The PDK used here is ASAP7 with modified .lib files: the timing, capacitance and power values were changed, while the .lef, .gds and wire RC files are unchanged. All results below are for the modified .lib, and differ from what the original PDK gives.

===== config.mk =====
export PLATFORM = asap7
export DESIGN_NAME = mod_lsu
export DESIGN_NICKNAME = d
export VERILOG_FILES = /design/src/rtl/mem_pkg.sv /design/src/rtl/mod_lsu_align.sv /design/src/rtl/mod_lsu.sv
export SDC_FILE = /design/constraint.sdc
export NUM_CORES = 1
export LEC_CHECK = 0
export BC_NLDM_LIB_FILES = /design/modified/asap7sc7p5t_AO_RVT_FF_nldm_211120.lib /design/modified/asap7sc7p5t_INVBUF_RVT_FF_nldm_220122.lib /design/modified/asap7sc7p5t_OA_RVT_FF_nldm_211120.lib /design/modified/asap7sc7p5t_SIMPLE_RVT_FF_nldm_211120.lib /design/modified/asap7sc7p5t_SEQ_RVT_FF_nldm_220123.lib
export BUFFER_PORTS_ARGS = -buffer_cell BUFx2_ASAP7_75t_R
export CAP_MARGIN = 5
export CORE_UTILIZATION = 49
export CORNER = BC
export CTS_BUF_LIST = BUFx4_ASAP7_75t_R BUFx8_ASAP7_75t_R
export DETAILED_ROUTE_END_ITERATION = 10
export PLACE_DENSITY = 0.8
export SETUP_SLACK_MARGIN = 5.0
export SLEW_MARGIN = 5
export SYNTH_ARGS = -nofsm -noshare
export SYNTH_HDL_FRONTEND = slang
export SYNTH_SLANG_ARGS = --single-unit

===== constraint.sdc =====
# times in ps, capacitances in fF
create_clock -name clk_i -period 320 [get_ports clk_i]
set_clock_uncertainty 5 [all_clocks]
set_input_delay 32 -clock clk_i [delete_from_list [all_inputs] [get_ports clk_i]]
set_output_delay 32 -clock clk_i [all_outputs]
set_load 10 [all_outputs]

===== src/rtl/mem_pkg.sv =====
// Shared definitions for the load/store path: RV32I funct3 codes,
// LSU state encoding and byte-enable templates.
package mem_pkg;

  localparam logic [2:0] F3_B  = 3'b000;
  localparam logic [2:0] F3_H  = 3'b001;
  localparam logic [2:0] F3_W  = 3'b010;
  localparam logic [2:0] F3_BU = 3'b100;
  localparam logic [2:0] F3_HU = 3'b101;

  // Byte-enable templates before shifting into the addressed lane.
  localparam logic [3:0] BE_NONE = 4'b0000;
  localparam logic [3:0] BE_BYTE = 4'b0001;
  localparam logic [3:0] BE_HALF = 4'b0011;
  localparam logic [3:0] BE_WORD = 4'b1111;

  typedef enum logic [1:0] {
    IDLE = 2'd0,
    BUSY = 2'd1,
    DONE = 2'd2
  } lsu_state_e;

endpackage


===== src/rtl/mod_lsu_align.sv =====
// Combinational access decoder: byte enables, fault detection, store-lane
// shifting and load extraction/extension for one funct3/offset pair.
module mod_lsu_align
  import mem_pkg::*;
#(
  parameter int XLEN = 32,
  parameter int BE_W = 4
) (
  input  logic            store_i,
  input  logic [2:0]      funct3_i,
  input  logic [1:0]      off_i,
  input  logic [XLEN-1:0] wdata_i,
  input  logic [XLEN-1:0] rdata_raw_i,
  output logic [BE_W-1:0] be_o,
  output logic            fault_o,
  output logic [XLEN-1:0] wdata_o,
  output logic [XLEN-1:0] rdata_o
);

  logic [XLEN-1:0] raw_shift;

  assign wdata_o   = wdata_i << {off_i, 3'b000};
  assign raw_shift = rdata_raw_i >> {off_i, 3'b000};

  // Byte enables plus misalignment/illegal-encoding detection.
  always_comb begin
    be_o    = BE_NONE;
    fault_o = 1'b0;
    case (funct3_i)
      F3_B, F3_BU: be_o = BE_BYTE << off_i;
      F3_H, F3_HU: begin
        be_o    = BE_HALF << off_i;
        fault_o = off_i[0];
      end
      F3_W: begin
        be_o    = BE_WORD;
        fault_o = (off_i != 2'b00);
      end
      default: fault_o = 1'b1;
    endcase
    if (store_i && (funct3_i == F3_BU || funct3_i == F3_HU)) begin
      fault_o = 1'b1;
    end
  end

  // Extract the addressed byte/half from the lane-shifted word and extend it.
  always_comb begin
    rdata_o = raw_shift;
    case (funct3_i)
      F3_B:    rdata_o = {{(XLEN-8){raw_shift[7]}}, raw_shift[7:0]};
      F3_BU:   rdata_o = {{(XLEN-8){1'b0}}, raw_shift[7:0]};
      F3_H:    rdata_o = {{(XLEN-16){raw_shift[15]}}, raw_shift[15:0]};
      F3_HU:   rdata_o = {{(XLEN-16){1'b0}}, raw_shift[15:0]};
      default: rdata_o = raw_shift;
    endcase
  end

endmodule


===== src/rtl/mod_lsu.sv =====
// Load/store unit: turns a held MEM-stage request into one strobe handshake
// with the memory controller and returns the extended load result.
module mod_lsu
  import mem_pkg::*;
#(
  parameter int XLEN = 32,
  parameter int BE_W = 4
) (
  input  logic            clk_i,
  input  logic            rst_ni,
  input  logic            req_valid_i,
  input  logic            req_store_i,
  input  logic [2:0]      req_funct3_i,
  input  logic [XLEN-1:0] req_addr_i,
  input  logic [XLEN-1:0] req_wdata_i,
  output logic            stall_o,
  output logic            done_o,
  output logic [XLEN-1:0] rdata_o,
  output logic            fault_o,
  output logic [XLEN-1:0] loadstore_address_o,
  output logic            loadstore_address_stb_o,
  output logic [XLEN-1:0] loadstore_writedata_o,
  output logic            loadstore_writedata_stb_o,
  output logic [BE_W-1:0] loadstore_byteenable_o,
  input  logic [XLEN-1:0] loadstore_readdata_i,
  input  logic            loadstore_stb_i
);

  lsu_state_e      state_q, state_d;
  logic [XLEN-1:0] addr_q, addr_d;
  logic [BE_W-1:0] be_q, be_d;
  logic [XLEN-1:0] wdata_q, wdata_d;
  logic [2:0]      funct3_q, funct3_d;
  logic [1:0]      off_q, off_d;
  logic            store_q, store_d;
  logic            astb_q, astb_d;
  logic            wstb_q, wstb_d;
  logic            fault_q, fault_d;
  logic [XLEN-1:0] rdata_q, rdata_d;

  logic [BE_W-1:0] req_be;
  logic            req_fault;
  logic [XLEN-1:0] req_wdata_sh;
  logic [XLEN-1:0] resp_rdata;

  logic [XLEN-1:0] unused_req_rdata;
  logic [BE_W-1:0] unused_resp_be;
  logic            unused_resp_fault;
  logic [XLEN-1:0] unused_resp_wdata;

  // Request side works on the live fields from the MEM stage.
  mod_lsu_align #(.XLEN(XLEN), .BE_W(BE_W)) u_align_req (
    .store_i     (req_store_i),
    .funct3_i    (req_funct3_i),
    .off_i       (req_addr_i[1:0]),
    .wdata_i     (req_wdata_i),
    .rdata_raw_i (loadstore_readdata_i),
    .be_o        (req_be),
    .fault_o     (req_fault),
    .wdata_o     (req_wdata_sh),
    .rdata_o     (unused_req_rdata)
  );

  // Response side works on the fields captured when the access was issued.
  mod_lsu_align #(.XLEN(XLEN), .BE_W(BE_W)) u_align_resp (
    .store_i     (store_q),
    .funct3_i    (funct3_q),
    .off_i       (off_q),
    .wdata_i     (wdata_q),
    .rdata_raw_i (loadstore_readdata_i),
    .be_o        (unused_resp_be),
    .fault_o     (unused_resp_fault),
    .wdata_o     (unused_resp_wdata),
    .rdata_o     (resp_rdata)
  );

  // State and captured-access registers; reset abandons any in-flight access.
  always_ff @(posedge clk_i or negedge rst_ni) begin
    if (!rst_ni) begin
      state_q  <= IDLE;
      addr_q   <= '0;
      be_q     <= '0;
      wdata_q  <= '0;
      funct3_q <= '0;
      off_q    <= '0;
      store_q  <= 1'b0;
      astb_q   <= 1'b0;
      wstb_q   <= 1'b0;
      fault_q  <= 1'b0;
      rdata_q  <= '0;
    end else begin
      state_q  <= state_d;
      addr_q   <= addr_d;
      be_q     <= be_d;
      wdata_q  <= wdata_d;
      funct3_q <= funct3_d;
      off_q    <= off_d;
      store_q  <= store_d;
      astb_q   <= astb_d;
      wstb_q   <= wstb_d;
      fault_q  <= fault_d;
      rdata_q  <= rdata_d;
    end
  end

  // Next-state logic: issue in IDLE, hold strobes in BUSY until the
  // controller pulses, then a single DONE cycle back to IDLE.
  always_comb begin
    state_d  = state_q;
    addr_d   = addr_q;
    be_d     = be_q;
    wdata_d  = wdata_q;
    funct3_d = funct3_q;
    off_d    = off_q;
    store_d  = store_q;
    astb_d   = astb_q;
    wstb_d   = wstb_q;
    fault_d  = fault_q;
    rdata_d  = rdata_q;
    case (state_q)
      IDLE: begin
        if (req_valid_i) begin
          if (req_fault) begin
            fault_d = 1'b1;
            state_d = DONE;
          end else begin
            fault_d  = 1'b0;
            addr_d   = {req_addr_i[XLEN-1:2], 2'b00};
            be_d     = req_be;
            wdata_d  = req_wdata_sh;
            funct3_d = req_funct3_i;
            off_d    = req_addr_i[1:0];
            store_d  = req_store_i;
            astb_d   = 1'b1;
            wstb_d   = req_store_i;
            state_d  = BUSY;
          end
        end
      end
      BUSY: begin
        if (loadstore_stb_i) begin
          astb_d  = 1'b0;
          wstb_d  = 1'b0;
          if (!store_q) begin
            rdata_d = resp_rdata;
          end
          state_d = DONE;
        end
      end
      DONE:    state_d = IDLE;
      default: state_d = IDLE;
    endcase
  end

  assign done_o                    = (state_q == DONE);
  assign fault_o                   = done_o && fault_q;
  assign stall_o                   = req_valid_i && !done_o;
  assign rdata_o                   = rdata_q;
  assign loadstore_address_o       = addr_q;
  assign loadstore_address_stb_o   = astb_q;
  assign loadstore_writedata_o     = wdata_q;
  assign loadstore_writedata_stb_o = wstb_q;
  assign loadstore_byteenable_o    = be_q;

endmodule

===== asap7_excerpts/config.mk =====
# From asap7/config.mk (excerpt)
# The design's config.mk overrides what is set with ?=.
export DONT_USE_CELLS          = *x1p*_ASAP7* *xp*_ASAP7*
export DONT_USE_CELLS          += SDF* ICG*
export IO_PLACER_H             ?= M4
export IO_PLACER_V             ?= M5
export MIN_ROUTING_LAYER       ?= M2
export MIN_CLK_ROUTING_LAYER   ?= M4
export MAX_ROUTING_LAYER       ?= M7

===== asap7_excerpts/tech.lef =====
# From asap7/lef/asap7_tech_1x_201209.lef (excerpt)
LAYER M1
  TYPE ROUTING ;
  DIRECTION VERTICAL ;
  PITCH 0.036 ;
  WIDTH 0.018 ;
END M1
LAYER M2
  TYPE ROUTING ;
  DIRECTION HORIZONTAL ;
  WIDTH 0.018 ;
  PITCH 0.045 0.036 ;
END M2
LAYER M3
  TYPE ROUTING ;
  DIRECTION VERTICAL ;
  PITCH 0.036 ;
  WIDTH 0.018 ;
END M3
LAYER M4
  TYPE ROUTING ;
  DIRECTION HORIZONTAL ;
  PITCH 0.048 ;
  WIDTH 0.024 ;
END M4
LAYER M5
  TYPE ROUTING ;
  DIRECTION VERTICAL ;
  PITCH 0.048 ;
  WIDTH 0.024 ;
END M5
LAYER M6
  TYPE ROUTING ;
  DIRECTION HORIZONTAL ;
  PITCH 0.064 ;
  WIDTH 0.032 ;
END M6
LAYER M7
  TYPE ROUTING ;
  DIRECTION VERTICAL ;
  PITCH 0.064 ;
  WIDTH 0.032 ;
  TYPE ROUTING ;
  DIRECTION VERTICAL ;
END M7
# From asap7/lef/asap7sc7p5t_28_R_1x_220121a.lef (excerpt)
SITE asap7sc7p5t
  CLASS CORE ;
  SIZE 0.054 BY 0.270 ;
END asap7sc7p5t

===== asap7_excerpts/setRC.tcl =====
# From asap7/setRC.tcl (excerpt)
# kohm/um and fF/um, for estimates until the routed wires are extracted.
set_layer_rc -layer M2 -resistance 4.62311E-02 -capacitance 1.84542E-01
set_layer_rc -layer M3 -resistance 3.63251E-02 -capacitance 1.53955E-01
set_layer_rc -layer M4 -resistance 2.03083E-02 -capacitance 1.89434E-01
set_layer_rc -layer M5 -resistance 1.93005E-02 -capacitance 1.71593E-01
set_layer_rc -layer M6 -resistance 1.18619E-02 -capacitance 1.76146E-01
set_layer_rc -layer M7 -resistance 1.25311E-02 -capacitance 1.47030E-01
set_wire_rc -signal -resistance 3.23151E-02 -capacitance 1.73323E-01
set_wire_rc -clock -resistance 5.13971E-02 -capacitance 1.44549E-01

===== asap7_excerpts/modified/cells.lib =====
/* Modified .lib (not the original ASAP7 values) */
/* Excerpt of the modified library that the flow read. It holds, for a selection of cell families,
   the type with the most instances after synthesis of the first run. Some cells of the worst setup
   path after synthesis of the first run are included. Delay tables are given for some arcs of that
   path, cut to the rows and columns near its slews and loads. Of an arc's conditions, only those
   that set its delay on the path are kept. The other tables are samples, cut to their first index
   points. All files have the units and conditions of the first. Other cells, attributes and tables
   are omitted. */
/* /design/modified/asap7sc7p5t_AO_RVT_FF_nldm_211120.lib (modified) */
library (asap7sc7p5t_AO_RVT_FF_nldm_211120) {
  delay_model : table_lookup;
  capacitive_load_unit (1,ff);
  leakage_power_unit : "1pW";
  time_unit : "1ps";
  voltage_unit : "1V";
  nom_voltage : 0.77;
  lu_table_template (delay_template_7x7_x1) {
    variable_1 : input_net_transition;
    variable_2 : total_output_net_capacitance;
  }
  power_lut_template (power_template_7x7_x1) {
    variable_1 : input_transition_time;
    variable_2 : total_output_net_capacitance;
  }
  cell (AO21x1_ASAP7_75t_R) {
    area : 0.08748;
    leakage_power () {
      value : 45.9285;
    }
    pin (Y) {
      direction : output;
      function : "(A1 * A2) + (B)";
      max_capacitance : 46.08;
      timing () {
        related_pin : "B";
        timing_sense : positive_unate;
        timing_type : combinational;
        when : "(!A1 * A2)";
        cell_fall (delay_template_7x7_x1) {
          index_1 ("5, 10, 20");
          index_2 ("1.44, 2.88");
          values ( \
            "25.7534, 31.442", \
            "27.4281, 33.0999", \
            "30.5936, 36.2995" \
          );
        }
      }
      internal_power () {
        related_pin : "B";
        when : "(!A1 * !A2)";
        rise_power (power_template_7x7_x1) {
          index_1 ("5, 10");
          index_2 ("0.72, 1.44, 2.88");
          values ( \
            "0.0809659, 0.084775, 0.0880782", \
            "0.0770783, 0.0802126, 0.0836316" \
          );
        }
      }
    }
    pin (A1) {
      direction : input;
      capacitance : 0.465006;
      rise_capacitance : 0.465006;
      fall_capacitance : 0.458698;
    }
    pin (A2) {
      direction : input;
      capacitance : 0.47563;
      rise_capacitance : 0.47563;
      fall_capacitance : 0.475501;
    }
    pin (B) {
      direction : input;
      capacitance : 0.475847;
      rise_capacitance : 0.470113;
      fall_capacitance : 0.475847;
    }
  }
  cell (AOI22x1_ASAP7_75t_R) {
    area : 0.1458;
    pin (Y) {
      direction : output;
      function : "(!A1 * !B1) + (!A1 * !B2) + (!A2 * !B1) + (!A2 * !B2)";
      max_capacitance : 46.08;
      timing () {
        related_pin : "B2";
        timing_sense : negative_unate;
        timing_type : combinational;
        when : "(!A1 * A2 * B1)";
        cell_rise (delay_template_7x7_x1) {
          index_1 ("20, 40");
          index_2 ("0.72, 1.44");
          values ( \
            "17.6059, 20.9622", \
            "21.7256, 25.5981" \
          );
        }
      }
    }
    pin (A1) {
      direction : input;
      capacitance : 0.899182;
      rise_capacitance : 0.899182;
      fall_capacitance : 0.88644;
    }
    pin (A2) {
      direction : input;
      capacitance : 1.00122;
      rise_capacitance : 1.00122;
      fall_capacitance : 1.0009;
    }
    pin (B1) {
      direction : input;
      capacitance : 0.827392;
      rise_capacitance : 0.826845;
      fall_capacitance : 0.827392;
    }
    pin (B2) {
      direction : input;
      capacitance : 0.93642;
      rise_capacitance : 0.925463;
      fall_capacitance : 0.93642;
    }
  }
}
/* /design/modified/asap7sc7p5t_INVBUF_RVT_FF_nldm_220122.lib (modified) */
library (asap7sc7p5t_INVBUF_RVT_FF_nldm_211120) {
  lu_table_template (delay_template_7x7_x1) {
    variable_1 : input_net_transition;
    variable_2 : total_output_net_capacitance;
  }
  power_lut_template (power_template_7x7_x1) {
    variable_1 : input_transition_time;
    variable_2 : total_output_net_capacitance;
  }
  cell (BUFx2_ASAP7_75t_R) {
    area : 0.0729;
    leakage_power () {
      value : 64.3642;
    }
    pin (Y) {
      direction : output;
      function : "A";
      max_capacitance : 92.16;
    }
    pin (A) {
      direction : input;
      capacitance : 0.438552;
      rise_capacitance : 0.438552;
      fall_capacitance : 0.438297;
    }
  }
  cell (BUFx3_ASAP7_75t_R) {
    area : 0.08748;
    pin (Y) {
      direction : output;
      function : "A";
      max_capacitance : 92.16;
      timing () {
        related_pin : "A";
        timing_sense : positive_unate;
        timing_type : combinational;
        cell_fall (delay_template_7x7_x1) {
          index_1 ("10, 20, 40");
          index_2 ("2.88, 5.76, 11.52");
          values ( \
            "21.7151, 25.5357, 32.3031", \
            "26.0586, 29.8864, 36.6718", \
            "32.7028, 36.7003, 43.6193" \
          );
        }
      }
    }
    pin (A) {
      direction : input;
      capacitance : 0.52707;
      rise_capacitance : 0.526958;
      fall_capacitance : 0.52707;
    }
  }
  cell (INVx1_ASAP7_75t_R) {
    area : 0.04374;
    leakage_power () {
      value : 22.179;
    }
    pin (Y) {
      direction : output;
      function : "!A";
      max_capacitance : 46.08;
      timing () {
        related_pin : "A";
        timing_sense : negative_unate;
        timing_type : combinational;
        cell_rise (delay_template_7x7_x1) {
          index_1 ("5, 10");
          index_2 ("0.72, 1.44, 2.88");
          values ( \
            "7.05284, 9.73459, 14.9859", \
            "9.05991, 12.0182, 17.2458" \
          );
        }
      }
      internal_power () {
        related_pin : "A";
        rise_power (power_template_7x7_x1) {
          index_1 ("5, 10");
          index_2 ("0.72, 1.44");
          values ( \
            "0.142064, 0.146313", \
            "0.136783, 0.13934" \
          );
        }
      }
    }
    pin (A) {
      direction : input;
      capacitance : 0.629019;
      rise_capacitance : 0.628984;
      fall_capacitance : 0.629019;
    }
  }
}
/* /design/modified/asap7sc7p5t_OA_RVT_FF_nldm_211120.lib (modified) */
library (asap7sc7p5t_OA_RVT_FF_nldm_211120) {
  lu_table_template (delay_template_7x7_x1) {
    variable_1 : input_net_transition;
    variable_2 : total_output_net_capacitance;
  }
  cell (OA211x2_ASAP7_75t_R) {
    area : 0.11664;
    leakage_power () {
      value : 67.0207;
    }
    pin (Y) {
      direction : output;
      function : "(A1 * B * C) + (A2 * B * C)";
      max_capacitance : 92.16;
      timing () {
        related_pin : "A1";
        timing_sense : positive_unate;
        timing_type : combinational;
        cell_fall (delay_template_7x7_x1) {
          index_1 ("5, 10, 20, 40");
          index_2 ("1.44, 2.88, 5.76");
          values ( \
            "42.454, 47.744, 56.3802", \
            "44.4258, 49.7414, 58.3708", \
            "48.5209, 53.8044, 62.4104", \
            "56.2981, 61.6839, 70.3612" \
          );
        }
      }
    }
    pin (A1) {
      direction : input;
      capacitance : 0.449168;
      rise_capacitance : 0.44541;
      fall_capacitance : 0.449168;
    }
    pin (A2) {
      direction : input;
      capacitance : 0.473448;
      rise_capacitance : 0.473156;
      fall_capacitance : 0.473448;
    }
    pin (B) {
      direction : input;
      capacitance : 0.362724;
      rise_capacitance : 0.362724;
      fall_capacitance : 0.357142;
    }
    pin (C) {
      direction : input;
      capacitance : 0.371227;
      rise_capacitance : 0.371227;
      fall_capacitance : 0.364488;
    }
  }
}
/* /design/modified/asap7sc7p5t_SIMPLE_RVT_FF_nldm_211120.lib (modified) */
library (asap7sc7p5t_SIMPLE_RVT_FF_nldm_250407) {
  lu_table_template (delay_template_7x7) {
    variable_1 : input_net_transition;
    variable_2 : total_output_net_capacitance;
  }
  cell (AND3x1_ASAP7_75t_R) {
    area : 0.08748;
    cell_leakage_power : 47.0721;
    leakage_power () {
      value : 47.0721;
    }
    pin (Y) {
      direction : output;
      function : "(A * B * C)";
      max_capacitance : 46.08;
      timing () {
        related_pin : "A";
        timing_sense : positive_unate;
        timing_type : combinational;
        cell_rise (delay_template_7x7) {
          index_1 ("5, 10, 20");
          index_2 ("0.72, 1.44");
          values ( \
            "31.4274, 36.5352", \
            "33.9329, 39.0122", \
            "38.8993, 44.0053" \
          );
        }
      }
    }
    pin (A) {
      direction : input;
      capacitance : 0.653322;
      rise_capacitance : 0.652422;
      fall_capacitance : 0.653322;
    }
    pin (B) {
      direction : input;
      capacitance : 0.612447;
      rise_capacitance : 0.612447;
      fall_capacitance : 0.601276;
    }
    pin (C) {
      direction : input;
      capacitance : 0.645417;
      rise_capacitance : 0.645417;
      fall_capacitance : 0.633478;
    }
  }
  cell (NAND2x1_ASAP7_75t_R) {
    area : 0.08748;
    cell_leakage_power : 35.7812;
    leakage_power () {
      value : 35.7812;
    }
    pin (Y) {
      direction : output;
      function : "(!A) + (!B)";
      max_capacitance : 46.08;
      timing () {
        related_pin : "A";
        timing_sense : negative_unate;
        timing_type : combinational;
        cell_rise (delay_template_7x7) {
          index_1 ("5, 10");
          index_2 ("0.72, 1.44, 2.88");
          values ( \
            "13.4936, 16.9775, 23.7498", \
            "16.3455, 19.8503, 26.6686" \
          );
        }
      }
    }
    pin (A) {
      direction : input;
      capacitance : 0.949502;
      rise_capacitance : 0.949502;
      fall_capacitance : 0.919873;
    }
    pin (B) {
      direction : input;
      capacitance : 0.950884;
      rise_capacitance : 0.949467;
      fall_capacitance : 0.950884;
    }
  }
  cell (NOR2x1_ASAP7_75t_R) {
    area : 0.08748;
    cell_leakage_power : 27.065;
    leakage_power () {
      value : 27.065;
    }
    pin (Y) {
      direction : output;
      function : "(!A * !B)";
      max_capacitance : 46.08;
      timing () {
        related_pin : "A";
        timing_sense : negative_unate;
        timing_type : combinational;
        cell_rise (delay_template_7x7) {
          index_1 ("5, 10, 20");
          index_2 ("0.72, 1.44");
          values ( \
            "13.3856, 17.1124", \
            "15.79, 19.6357", \
            "18.8876, 23.4727" \
          );
        }
      }
    }
    pin (A) {
      direction : input;
      capacitance : 0.969602;
      rise_capacitance : 0.936948;
      fall_capacitance : 0.969602;
    }
    pin (B) {
      direction : input;
      capacitance : 0.982729;
      rise_capacitance : 0.982729;
      fall_capacitance : 0.980985;
    }
  }
  cell (OR2x2_ASAP7_75t_R) {
    area : 0.08748;
    cell_leakage_power : 56.6035;
    leakage_power () {
      value : 56.6035;
    }
    pin (Y) {
      direction : output;
      function : "(A) + (B)";
      max_capacitance : 92.16;
      timing () {
        related_pin : "A";
        timing_sense : positive_unate;
        timing_type : combinational;
        cell_rise (delay_template_7x7) {
          index_1 ("5, 10, 20");
          index_2 ("1.44, 2.88, 5.76");
          values ( \
            "17.4261, 20.2996, 25.3651", \
            "19.3302, 22.1962, 27.2711", \
            "22.9188, 25.7847, 30.8462" \
          );
        }
      }
    }
    pin (A) {
      direction : input;
      capacitance : 0.419107;
      rise_capacitance : 0.409903;
      fall_capacitance : 0.419107;
    }
    pin (B) {
      direction : input;
      capacitance : 0.417591;
      rise_capacitance : 0.417591;
      fall_capacitance : 0.417174;
    }
  }
  cell (TIEHIx1_ASAP7_75t_R) {
    area : 0.04374;
    cell_leakage_power : 0.553501;
    leakage_power () {
      value : 0.553501;
    }
    pin (H) {
      direction : output;
      function : "1";
    }
  }
}
/* /design/modified/asap7sc7p5t_SEQ_RVT_FF_nldm_220123.lib (modified) */
library (asap7sc7p5t_SEQ_RVT_FF_nldm_220123) {
  lu_table_template (delay_template_7x7) {
    variable_1 : input_net_transition;
    variable_2 : total_output_net_capacitance;
  }
  power_lut_template (passive_power_template_7x1) {
    variable_1 : input_transition_time;
  }
  cell (DFFASRHQNx1_ASAP7_75t_R) {
    area : 0.37908;
    leakage_power () {
      value : 64.8281;
    }
    pin (QN) {
      direction : output;
      function : "IQN";
      max_capacitance : 46.08;
      timing () {
        related_pin : "CLK";
        timing_sense : non_unate;
        timing_type : rising_edge;
        cell_fall (delay_template_7x7) {
          index_1 ("5, 10");
          index_2 ("1.44, 2.88");
          values ( \
            "62.6831, 72.4727", \
            "65.0657, 74.8565" \
          );
        }
      }
    }
    pin (CLK) {
      direction : input;
      capacitance : 0.407553;
      rise_capacitance : 0.407553;
      fall_capacitance : 0.407396;
      internal_power () {
        when : "(!D * !RESETN * !SETN * !QN)";
        rise_power (passive_power_template_7x1) {
          index_1 ("5, 10");
          values ( \
            "0.210735, 0.207686" \
          );
        }
      }
    }
    pin (D) {
      direction : input;
      capacitance : 0.504977;
      rise_capacitance : 0.504977;
      fall_capacitance : 0.502614;
    }
    pin (RESETN) {
      direction : input;
      capacitance : 0.650356;
      rise_capacitance : 0.650356;
      fall_capacitance : 0.648245;
    }
    pin (SETN) {
      direction : input;
      capacitance : 0.943213;
      rise_capacitance : 0.941309;
      fall_capacitance : 0.943213;
    }
    ff (IQN,IQNN) {
      clear : "!SETN";
      clocked_on : "CLK";
      next_state : "!D";
      preset : "!RESETN";
    }
  }
}

The following results are with the modified .lib, not the original.
The excerpt's cells in the synthesized netlist of the first run
{ "synth_cell_usage": {"columns": ["cell_type", "count", "total_area_um2"], "rows": [
  ["AO21x1", 116, 10.148],
  ["INVx1", 115, 5.030],
  ["DFFASRHQNx1", 109, 41.320],
  ["AND3x1", 54, 4.724],
  ["BUFx2", 40, 2.916],
  ["AOI22x1", 24, 3.499],
  ["OA211x2", 20, 2.333],
  ["NAND2x1", 16, 1.400],
  ["OR2x2", 16, 1.400],
  ["BUFx3", 6, 0.525],
  ["NOR2x1", 5, 0.437],
  ["TIEHIx1", 1, 0.044],
  ["types not in the excerpt (15)", 118, 12.612],
  ["all cells", 640, 86.386]
]} }

Cell delays on the worst setup path before layout of the first run
No wires, ideal clock.
{ "synth_launch": {"kind": "reg2reg", "launch_clk_at_ps": 0.0} }
{ "synth_arcs": {"columns": ["cell_type", "arc", "edge_in_out", "input_transition_ps", "output_load_fF", "arc_delay_ps", "t_out_ps"], "rows": [
  ["DFFASRHQNx1", "CLK to QN", "rise to fall", 0.0, 2.63, 68.4, 68.4],
  ["BUFx3", "A to Y", "fall to fall", 39.5, 5.69, 36.4, 104.8],
  ["OA211x2", "A1 to Y", "fall to fall", 19.3, 0.48, 44.7, 149.5],
  ["AO21x1", "B to Y", "fall to fall", 16.8, 1.93, 31.5, 181.0],
  ["OA211x2", "A1 to Y", "fall to fall", 19.8, 0.53, 45.1, 226.1],
  ["BUFx3", "A to Y", "fall to fall", 17.0, 6.15, 29.0, 255.2],
  ["BUFx3", "A to Y", "fall to fall", 19.1, 9.36, 33.7, 288.9],
  ["AOI22x1", "B2 to Y", "fall to rise", 26.3, 0.50, 17.9, 306.8]
]} }
{ "synth_capture": {"t_arrival_ps": 306.8, "required_ps": 289.0, "path_slack_ps": -17.8} }

The following results are with the modified .lib, not the original.
==> key figures, run 1 <==
Setup path
  • Category of the worst setup path launch point: flop
  • Worst path arrival time: around 360 ps
  • Max Fanout on Critical Path: 7
  • Req. time, crit path: about 360 ps
  • Critical path class: reg -> reg
  • Critical Path Sink Type: flop

Layout
  • Number of cells in the finished layout apart from fillers: 1140
  • Antenna cell count: 0
  • Synth-to-Final Area Change: 35.7%
  • Final-stage net count: roughly 1.1k
  • Share of final-layout standard cells stronger than drive strength 1: about 43%
  • Cell area after layout: 117 um^2
  • Fin util: 68.4%
  • Number of filler cells placed in the layout: ~900

Placement
  • Number of buffers added on ports: approximately 210
  • Final weighted congestion in routability-driven placement: 0.620
  • Total placed instance area: 108 um^2
  • Worst setup slack before clock tree synthesis: -8.06 ps
  • Instance count after placement with tap cells included: between 1k and 1.5k
  • Hpwl dp: 1620 um

Timing
  • Crit path setup slack, layout: -0.00819 ps
  • Highest clock rate: about 3.1 GHz
  • Final period utilization: 100%
  • Setup repair after global routing missed its margin: true
  • Relative slew slack: 63.8%
  • Pins over their slew limit: 0
  • Number of failing hold endpoints at the final stage: 0
  • Transition at the pin with the smallest max-transition slack: 116 ps
  • Final critical-path required period: 320 ps
  • Endpoints failing setup: 1
  • Setup total negative slack: -0.00819 ps
  • Final worst hold slack: 4.04 ps

Detailed routing
  • Via count: 7395
  • Total DRC errors in the routed layout: 0
  • Post-Route WL: 2210 um
  • Via density per instance: 6.49
  • Post-detailed-route wirelength per cell: 1.94 um
  • First drt pass iteration count: 4
  • Post-route antenna net violation count: 0
  • Initial drt markers: roughly 210

Floorplan
  • Row cnt: 48
  • DIE WIDTH: 15.3 um
  • Chip height: 15.3 um
  • Initial core utilization: between 50% and 60%
  • Std-Cell Core Area: 171 um^2
  • I/O pin count: 209
  • Die area: roughly 230 um^2

Global routing
  • Vias in the first global route: 7045
  • Overall overflow remaining after global route: 0
  • First-pass GRT wire length: ~3400 um
  • Largest net degree at the start of global routing: 67
  • Gr usage total: 11.5%

CTS
  • Worst-Skew Late Latency: 69 ps
  • TritonCTS Sinks: 109
  • Inserted Clock Buffers: 9
  • Clk buf depth: 2
  • TritonCTS clock tree: done
  • Cell chosen for the clock root: BUFx4_ASAP7_75t_R
  • Clock transition time at the flip-flop clock pins of the worst setup and hold paths: 29 ps
  • H-Tree Depth: 3

Logic synthesis
  • Sequential element share of the synthesized area: 47.8%
  • Post-synthesis instance area: between 80 and 90 um^2
  • Synth area leader: DFFASRHQNx1_ASAP7_75t_R
  • Combinational family with the most area after synthesis: compound AO/OA/AOI/OAI gates
  • Distinct cells, synth: 27
  • Avg Inst Size Synth: 0.135 um^2
  • Warnings from Yosys: 1
  • Complex-gate fraction of the synthesized area: between 20% and 30%
  • Cell count after synthesis: between 600 and 700
  • Area fraction of the dominant cell type after synthesis: 47.8%
  • Cell types with the largest area share after synthesis: DFFASRHQNx1_ASAP7_75t_R (48%), AO21x1_ASAP7_75t_R (12%), INVx1_ASAP7_75t_R (5.8%)
  • Simple-gate share of the synthesized area: 15.4%
  • Xor/xnor share of the synthesized area: 0%
  • Number of register bits inferred by synthesis: 109
  • Adder and majority cell fraction of the synthesized area: 0%

Min path
  • Hold Crit Class: in -> async

Job
  • Max-cap violations: 0

Pwr
  • Power density over cell area: 18200 nW/um^2
  • Sum of internal, switching and leakage power: 2.14 mW
  • Worst voltage drop across the vdd grid: 4380 uV
  • P_leak: 34.8 nW

Outcome
  • Outcome: finished, violations left
  • Violated checks: negative setup slack
-- where the power goes --
part	internal, mW	switching, mW
Sequential	0.468	0.0935
Combinational	0.344	1.02
Clock	0.0629	0.152
Total	0.875	1.26
-- sequential cells by signal (all words and copies together), names as in the netlist --
signal and count:
loadstore_writedata_o 32, rdata_o 32, loadstore_address_o 30, loadstore_byteenable_o 4, funct3_q 3, off_q 2, state_q 2, fault_q 1
loadstore_address_stb_o 1, loadstore_writedata_stb_o 1, store_q 1
-- worst max-delay path: stages, from the launching register on --
cell	delay, ps
DFFASRHQNx1_ASAP7_75t_R	87
NAND2x1_ASAP7_75t_R	15
OA211x2_ASAP7_75t_R	56
AO21x2_ASAP7_75t_R	32
OA211x2_ASAP7_75t_R	55
BUFx6f_ASAP7_75t_R	30
AOI22x1_ASAP7_75t_R	18
-- kinds of logic (layout without fill, tap and decap cells) --
family,Yosys count,count (layout)
buf+inv,164,457
simple gates,150,152
flops,109,109
compound gates,215,215
other cells,2,111
-- Yosys cell counts, drive strengths merged --
| master | count |
|---|---|
| AND2 | 53 |
| AND3 | 54 |
| AO21 | 116 |
| AO22 | 7 |
| AO221 | 8 |
| AO32 | 1 |
| AOI21 | 23 |
| AOI22 | 24 |
| AOI221 | 2 |
| BUF | 49 |
| DFFASRHQN | 109 |
| INV | 115 |
| NAND2 | 16 |
| NOR2 | 6 |
| NOR3 | 1 |
| OA21 | 12 |
| OA211 | 20 |
| OAI21 | 2 |
| OR2 | 16 |
| OR3 | 2 |
| OR4 | 2 |
| TIEHI | 1 |
| TIELO | 1 |
-- cells in the final DEF, fill, tap and decap left out, types with 2 or more instances in the layout --
cell / synthesis / routed
AO221x1_ASAP7_75t_R: 8 / 8
NOR2x1_ASAP7_75t_R: 5 / 5
AO21x1_ASAP7_75t_R: 116 / 115
OAI21x1_ASAP7_75t_R: 2 / 2
TIELOx1_ASAP7_75t_R: 1 / 2
OR2x2_ASAP7_75t_R: 16 / 16
DFFASRHQNx1_ASAP7_75t_R: 109 / 109
NAND2x2_ASAP7_75t_R: 0 / 4
BUFx2_ASAP7_75t_R: 40 / 288
AO22x1_ASAP7_75t_R: 7 / 7
NAND2x1_ASAP7_75t_R: 16 / 14
BUFx4_ASAP7_75t_R: 0 / 11
AND2x2_ASAP7_75t_R: 52 / 51
BUFx3_ASAP7_75t_R: 6 / 26
INVx5_ASAP7_75t_R: 0 / 3
OR4x1_ASAP7_75t_R: 2 / 2
TIEHIx1_ASAP7_75t_R: 1 / 109
INVx1_ASAP7_75t_R: 115 / 115
AOI221x1_ASAP7_75t_R: 2 / 2
AOI21x1_ASAP7_75t_R: 23 / 23
OR3x1_ASAP7_75t_R: 2 / 2
AND3x2_ASAP7_75t_R: 0 / 2
BUFx6f_ASAP7_75t_R: 3 / 11
AND3x1_ASAP7_75t_R: 54 / 52
OA211x2_ASAP7_75t_R: 20 / 20
AOI22x1_ASAP7_75t_R: 24 / 24
OA21x2_ASAP7_75t_R: 12 / 12
-- final timing paths --
path | start | to | slack (ps) | cells past startpoint
min | rst_ni | loadstore_writedata_o[5] | 4 | 5
max in group asynchronous | rst_ni | loadstore_address_o[7] | 222 | 6
min in group clk_i | req_addr_i[0] | off_q[0] | 5 | 3
max | off_q[1] | rdata_o[20] | -0.008 | 6
min reg2reg | rdata_o[30] | rdata_o[30] | 53 | 1
max reg2reg | off_q[1] | rdata_o[20] | -0.008 | 6
-- area by class of cell --
cell class	count	area (um^2)	area share, %
clock buffers	11	1.12	0.958
clock inverters	5	0.467	0.398
inverters	115	5.03	4.29
multi-input cells	367	36.6	31.2
flip-flops and latches	109	41.3	35.3
well taps	96	2.80	2.39
tie cells	111	4.86	4.14
repair buffers	326	25.0	21.3
-- layer usage --
metal	up-vias	global-route usage, %	routed length (um)
M1	2795	-	-
M2	3859	24.4	699
M3	620	24.2	1110
M4	121	4.11	292
M5	0	3.68	108
M6	0	0	0
M7	-	0	0
-- what timing repair did --
action,4_1_cts,5_1_grt
cloned,1,2
setup buffers,1,2
gates resized for setup,1,15
hold buffers,82,2
setup endpoints to repair,72,54
pin swaps,1,17
endpoints found under the hold margin,175,2
No activity file was read; power rests on OpenSTA's default activity.
==> run 2, diff against run 1 <==
--- a/config.mk
+++ b/config.mk
@@ -6,8 +6,8 @@
 export NUM_CORES = 1
 export LEC_CHECK = 0
 export BC_NLDM_LIB_FILES = /design/modified/asap7sc7p5t_AO_RVT_FF_nldm_211120.lib /design/modified/asap7sc7p5t_INVBUF_RVT_FF_nldm_220122.lib /design/modified/asap7sc7p5t_OA_RVT_FF_nldm_211120.lib /design/modified/asap7sc7p5t_SIMPLE_RVT_FF_nldm_211120.lib /design/modified/asap7sc7p5t_SEQ_RVT_FF_nldm_220123.lib
-export BUFFER_PORTS_ARGS = -buffer_cell BUFx2_ASAP7_75t_R
-export CAP_MARGIN = 5
+export BUFFER_PORTS_ARGS = -buffer_cell BUFx4_ASAP7_75t_R
+export CORE_MARGIN = 1.5
 export CORE_UTILIZATION = 49
 export CORNER = BC
 export CTS_BUF_LIST = BUFx4_ASAP7_75t_R BUFx8_ASAP7_75t_R
The following results are with the modified .lib, not the original.
==> run 2 against run 1 <==
Compared with the run above: the flow now finishes without violations; combinational power increased by 5%; sequential share of layout area decreased by 1.2 points; via count decreased by 0.66%; clock power decreased by 2%; routed wire length increased by 7.5%; core utilization increased by 2.3 points; hold slack improved by 2.4 ps; first-iteration DRC count decreased by 0.47%; global-route usage decreased by 0.75 points; count of clock-buffer cells in the layout unchanged.
==> key figures, run 2 (synthesis results as in run 1) <==
Timing
  • Transition at the pin with the smallest max-transition slack: 185 ps
  • Relative slew slack: a little over two fifths
  • Setup repair after global routing missed its margin: true
  • Final period utilization: a little over nine tenths
  • Number of failing hold endpoints at the final stage: 0
  • Highest clock rate: 3.20 GHz
  • Endpoints failing setup: 0
  • Final worst hold slack: 6.48 ps
  • Final critical-path required period: 313 ps
  • Pins over their slew limit: 0
  • Setup total negative slack: 0 ps

Layout
  • Number of filler cells placed in the layout: 900
  • Commonest non-fill, non-tap cells in the layout: BUFx4_ASAP7_75t_R (217), AO21x1_ASAP7_75t_R (116), INVx1_ASAP7_75t_R (115)
  • Final-stage net count: between 1k and 1.5k
  • Share of final-layout standard cells stronger than drive strength 1: 41.8%
  • Most frequent standard cell in the layout excluding fill and tap cells: BUFx4_ASAP7_75t_R
  • Cell area after layout: 121 um^2
  • Synth-to-Final Area Change: 40.3%
  • Antenna cell count: 0
  • Fin util: between 70% and 80%

Floorplan
  • Row cnt: 48
  • I/O pin count: 209
  • Die area: between 200 and 300 um^2
  • Std-Cell Core Area: 171 um^2
  • Chip height: around 16 um
  • DIE WIDTH: about 16 um
  • Initial core utilization: 50.4%

Detailed routing
  • Post-route antenna net violation count: 0
  • Top routing layer used: M5
  • Wire length on M2: 743 um
  • Via density per instance: 6.58
  • Via count: 7346
  • First drt pass iteration count: 4
  • Post-detailed-route wirelength per cell: ~2.1 um
  • Initial drt markers: 211
  • Total DRC errors in the routed layout: 0
  • Routed length on M4: around 330 um
  • M3 wire len: approximately 1200 um
  • Post-Route WL: 2370 um

Global routing
  • Largest net degree at the start of global routing: 49
  • Overall overflow remaining after global route: 0
  • Vias in the first global route: 6938
  • Gr usage total: 10.8%
  • First-pass GRT wire length: 3630 um

CTS
  • Clk buf depth: 2
  • Cell chosen for the clock root: BUFx4_ASAP7_75t_R
  • H-Tree Depth: 3
  • Inserted Clock Buffers: 9
  • TritonCTS Sinks: around 110
  • TritonCTS clock tree: done
  • Clock transition time at the flip-flop clock pins of the worst setup and hold paths: 28 ps
  • Worst-Skew Late Latency: approximately 70 ps

Placement
  • Final weighted congestion in routability-driven placement: 0.600
  • Number of buffers added on ports: 206
  • Hpwl dp: around 1800 um
  • Total placed instance area: approximately 110 um^2

Setup path
  • Cell at the slowest stage of the critical path: DFFASRHQNx1_ASAP7_75t_R
  • RR Endpoint: rdata_o[23]
  • Internal reg-to-reg setup slack: approximately 7.4 ps
  • CP delay by family, top: compound AO/OA/AOI/OAI gates
  • CP Launch Point: off_q[1]
  • Critical path destination: rdata_o[23]
  • Reg-to-Reg Start: off_q[1]
  • Max Fanout on Critical Path: 6
  • Number of cells on the critical path: 6
  • Crit path buf inv count: 1
  • Category of the worst setup path launch point: flop
  • Critical Path Sink Type: flop
  • Number of cells on the worst reg-to-reg path: 6
  • Worst stage delay on the critical path: 87 ps
  • Req. time, crit path: 363 ps
  • Sequence of cells on the critical path: NAND2x1 > OA211x2 > AO21x1 > OA211x2 > BUFx3 > AOI22x1
  • Worst path arrival time: approximately 360 ps
  • Most repeated library cell on the critical path: OA211x2_ASAP7_75t_R
  • Critical path class: reg -> reg

Pwr
  • Worst voltage drop across the vdd grid: about 4200 uV
  • Power density over cell area: 18200 nW/um^2
  • P_leak: 38.8 nW

Outcome
  • Outcome: finished clean

Min path
  • Count of cells along the worst hold path: 4
  • Hold Crit Class: in -> reg

Job
  • Max-cap violations: 0
[run 2: through the flow]
step / setup WS [ps] / std cells / power, mW
after floorplan: -2.81 / 749 / 1.65
after global placement: 10.7 / 1031 / 1.98
after detailed placement: 6.38 / 1031 / 1.99
after CTS: 6.95 / 1113 / 2.21
after global routing: 3.36 / 1117 / 2.28
final: 7.43 / 1117 / 2.21
[run 2: metal layers]
metal | track usage [%] | vias up
M4 | 5.14 | 130
M7 | 0 | -
M5 | 3.85 | 0
M6 | 0 | 0
M1 | - | 2748
M3 | 22.5 | 573
M2 | 21.1 | 3895
[run 2: worst min path at each step]
stage	startpoint	slack (ps)	to
6_report	loadstore_readdata_i[22]	6	rdata_o[14]
5_1_grt	req_addr_i[0]	3	off_q[0]
4_1_cts	req_addr_i[0]	3	off_q[0]
3_5_place_dp	rst_ni	42	rdata_o[12]
3_3_place_gp	rst_ni	43	rdata_o[12]
2_1_floorplan	rst_ni	0.8	fault_q
[run 2: worst reg2reg max path, delay by kind of cell (launching register included)]
kind                   cells  stage delay (ps)
DFF                        1               87
buffers and inverters      1               31
AOI/OAI and AO/OA          4              155
and+or+nand+nor            1               15
[run 2: layout make-up]
class	instances	area, um^2	area share (%)
clock buffer	11	1.12	0.926
clock inverter	5	0.394	0.325
timing repair buffer	304	29.2	24.1
inverter	115	5.03	4.15
tap	96	2.80	2.31
sequential	109	41.3	34.1
multi-input combinational	366	36.5	30.1
tie	111	4.86	4.01
[run 2: power by group]
part	switching, mW	internal, mW	total (mW)
registers	0.0945	0.468	0.562
logic	1.01	0.420	1.43
clock network	0.150	0.0603	0.211
total	1.26	0.948	2.21
[run 2: what timing repair did]
item,in CTS,in global routing
endpoints found under the setup margin,23,26
hold buffers,65,0
resized for setup,0,4
gates cloned,1,0
hold endpoints to repair,100,0
pin swaps,1,1
setup buffers,0,4
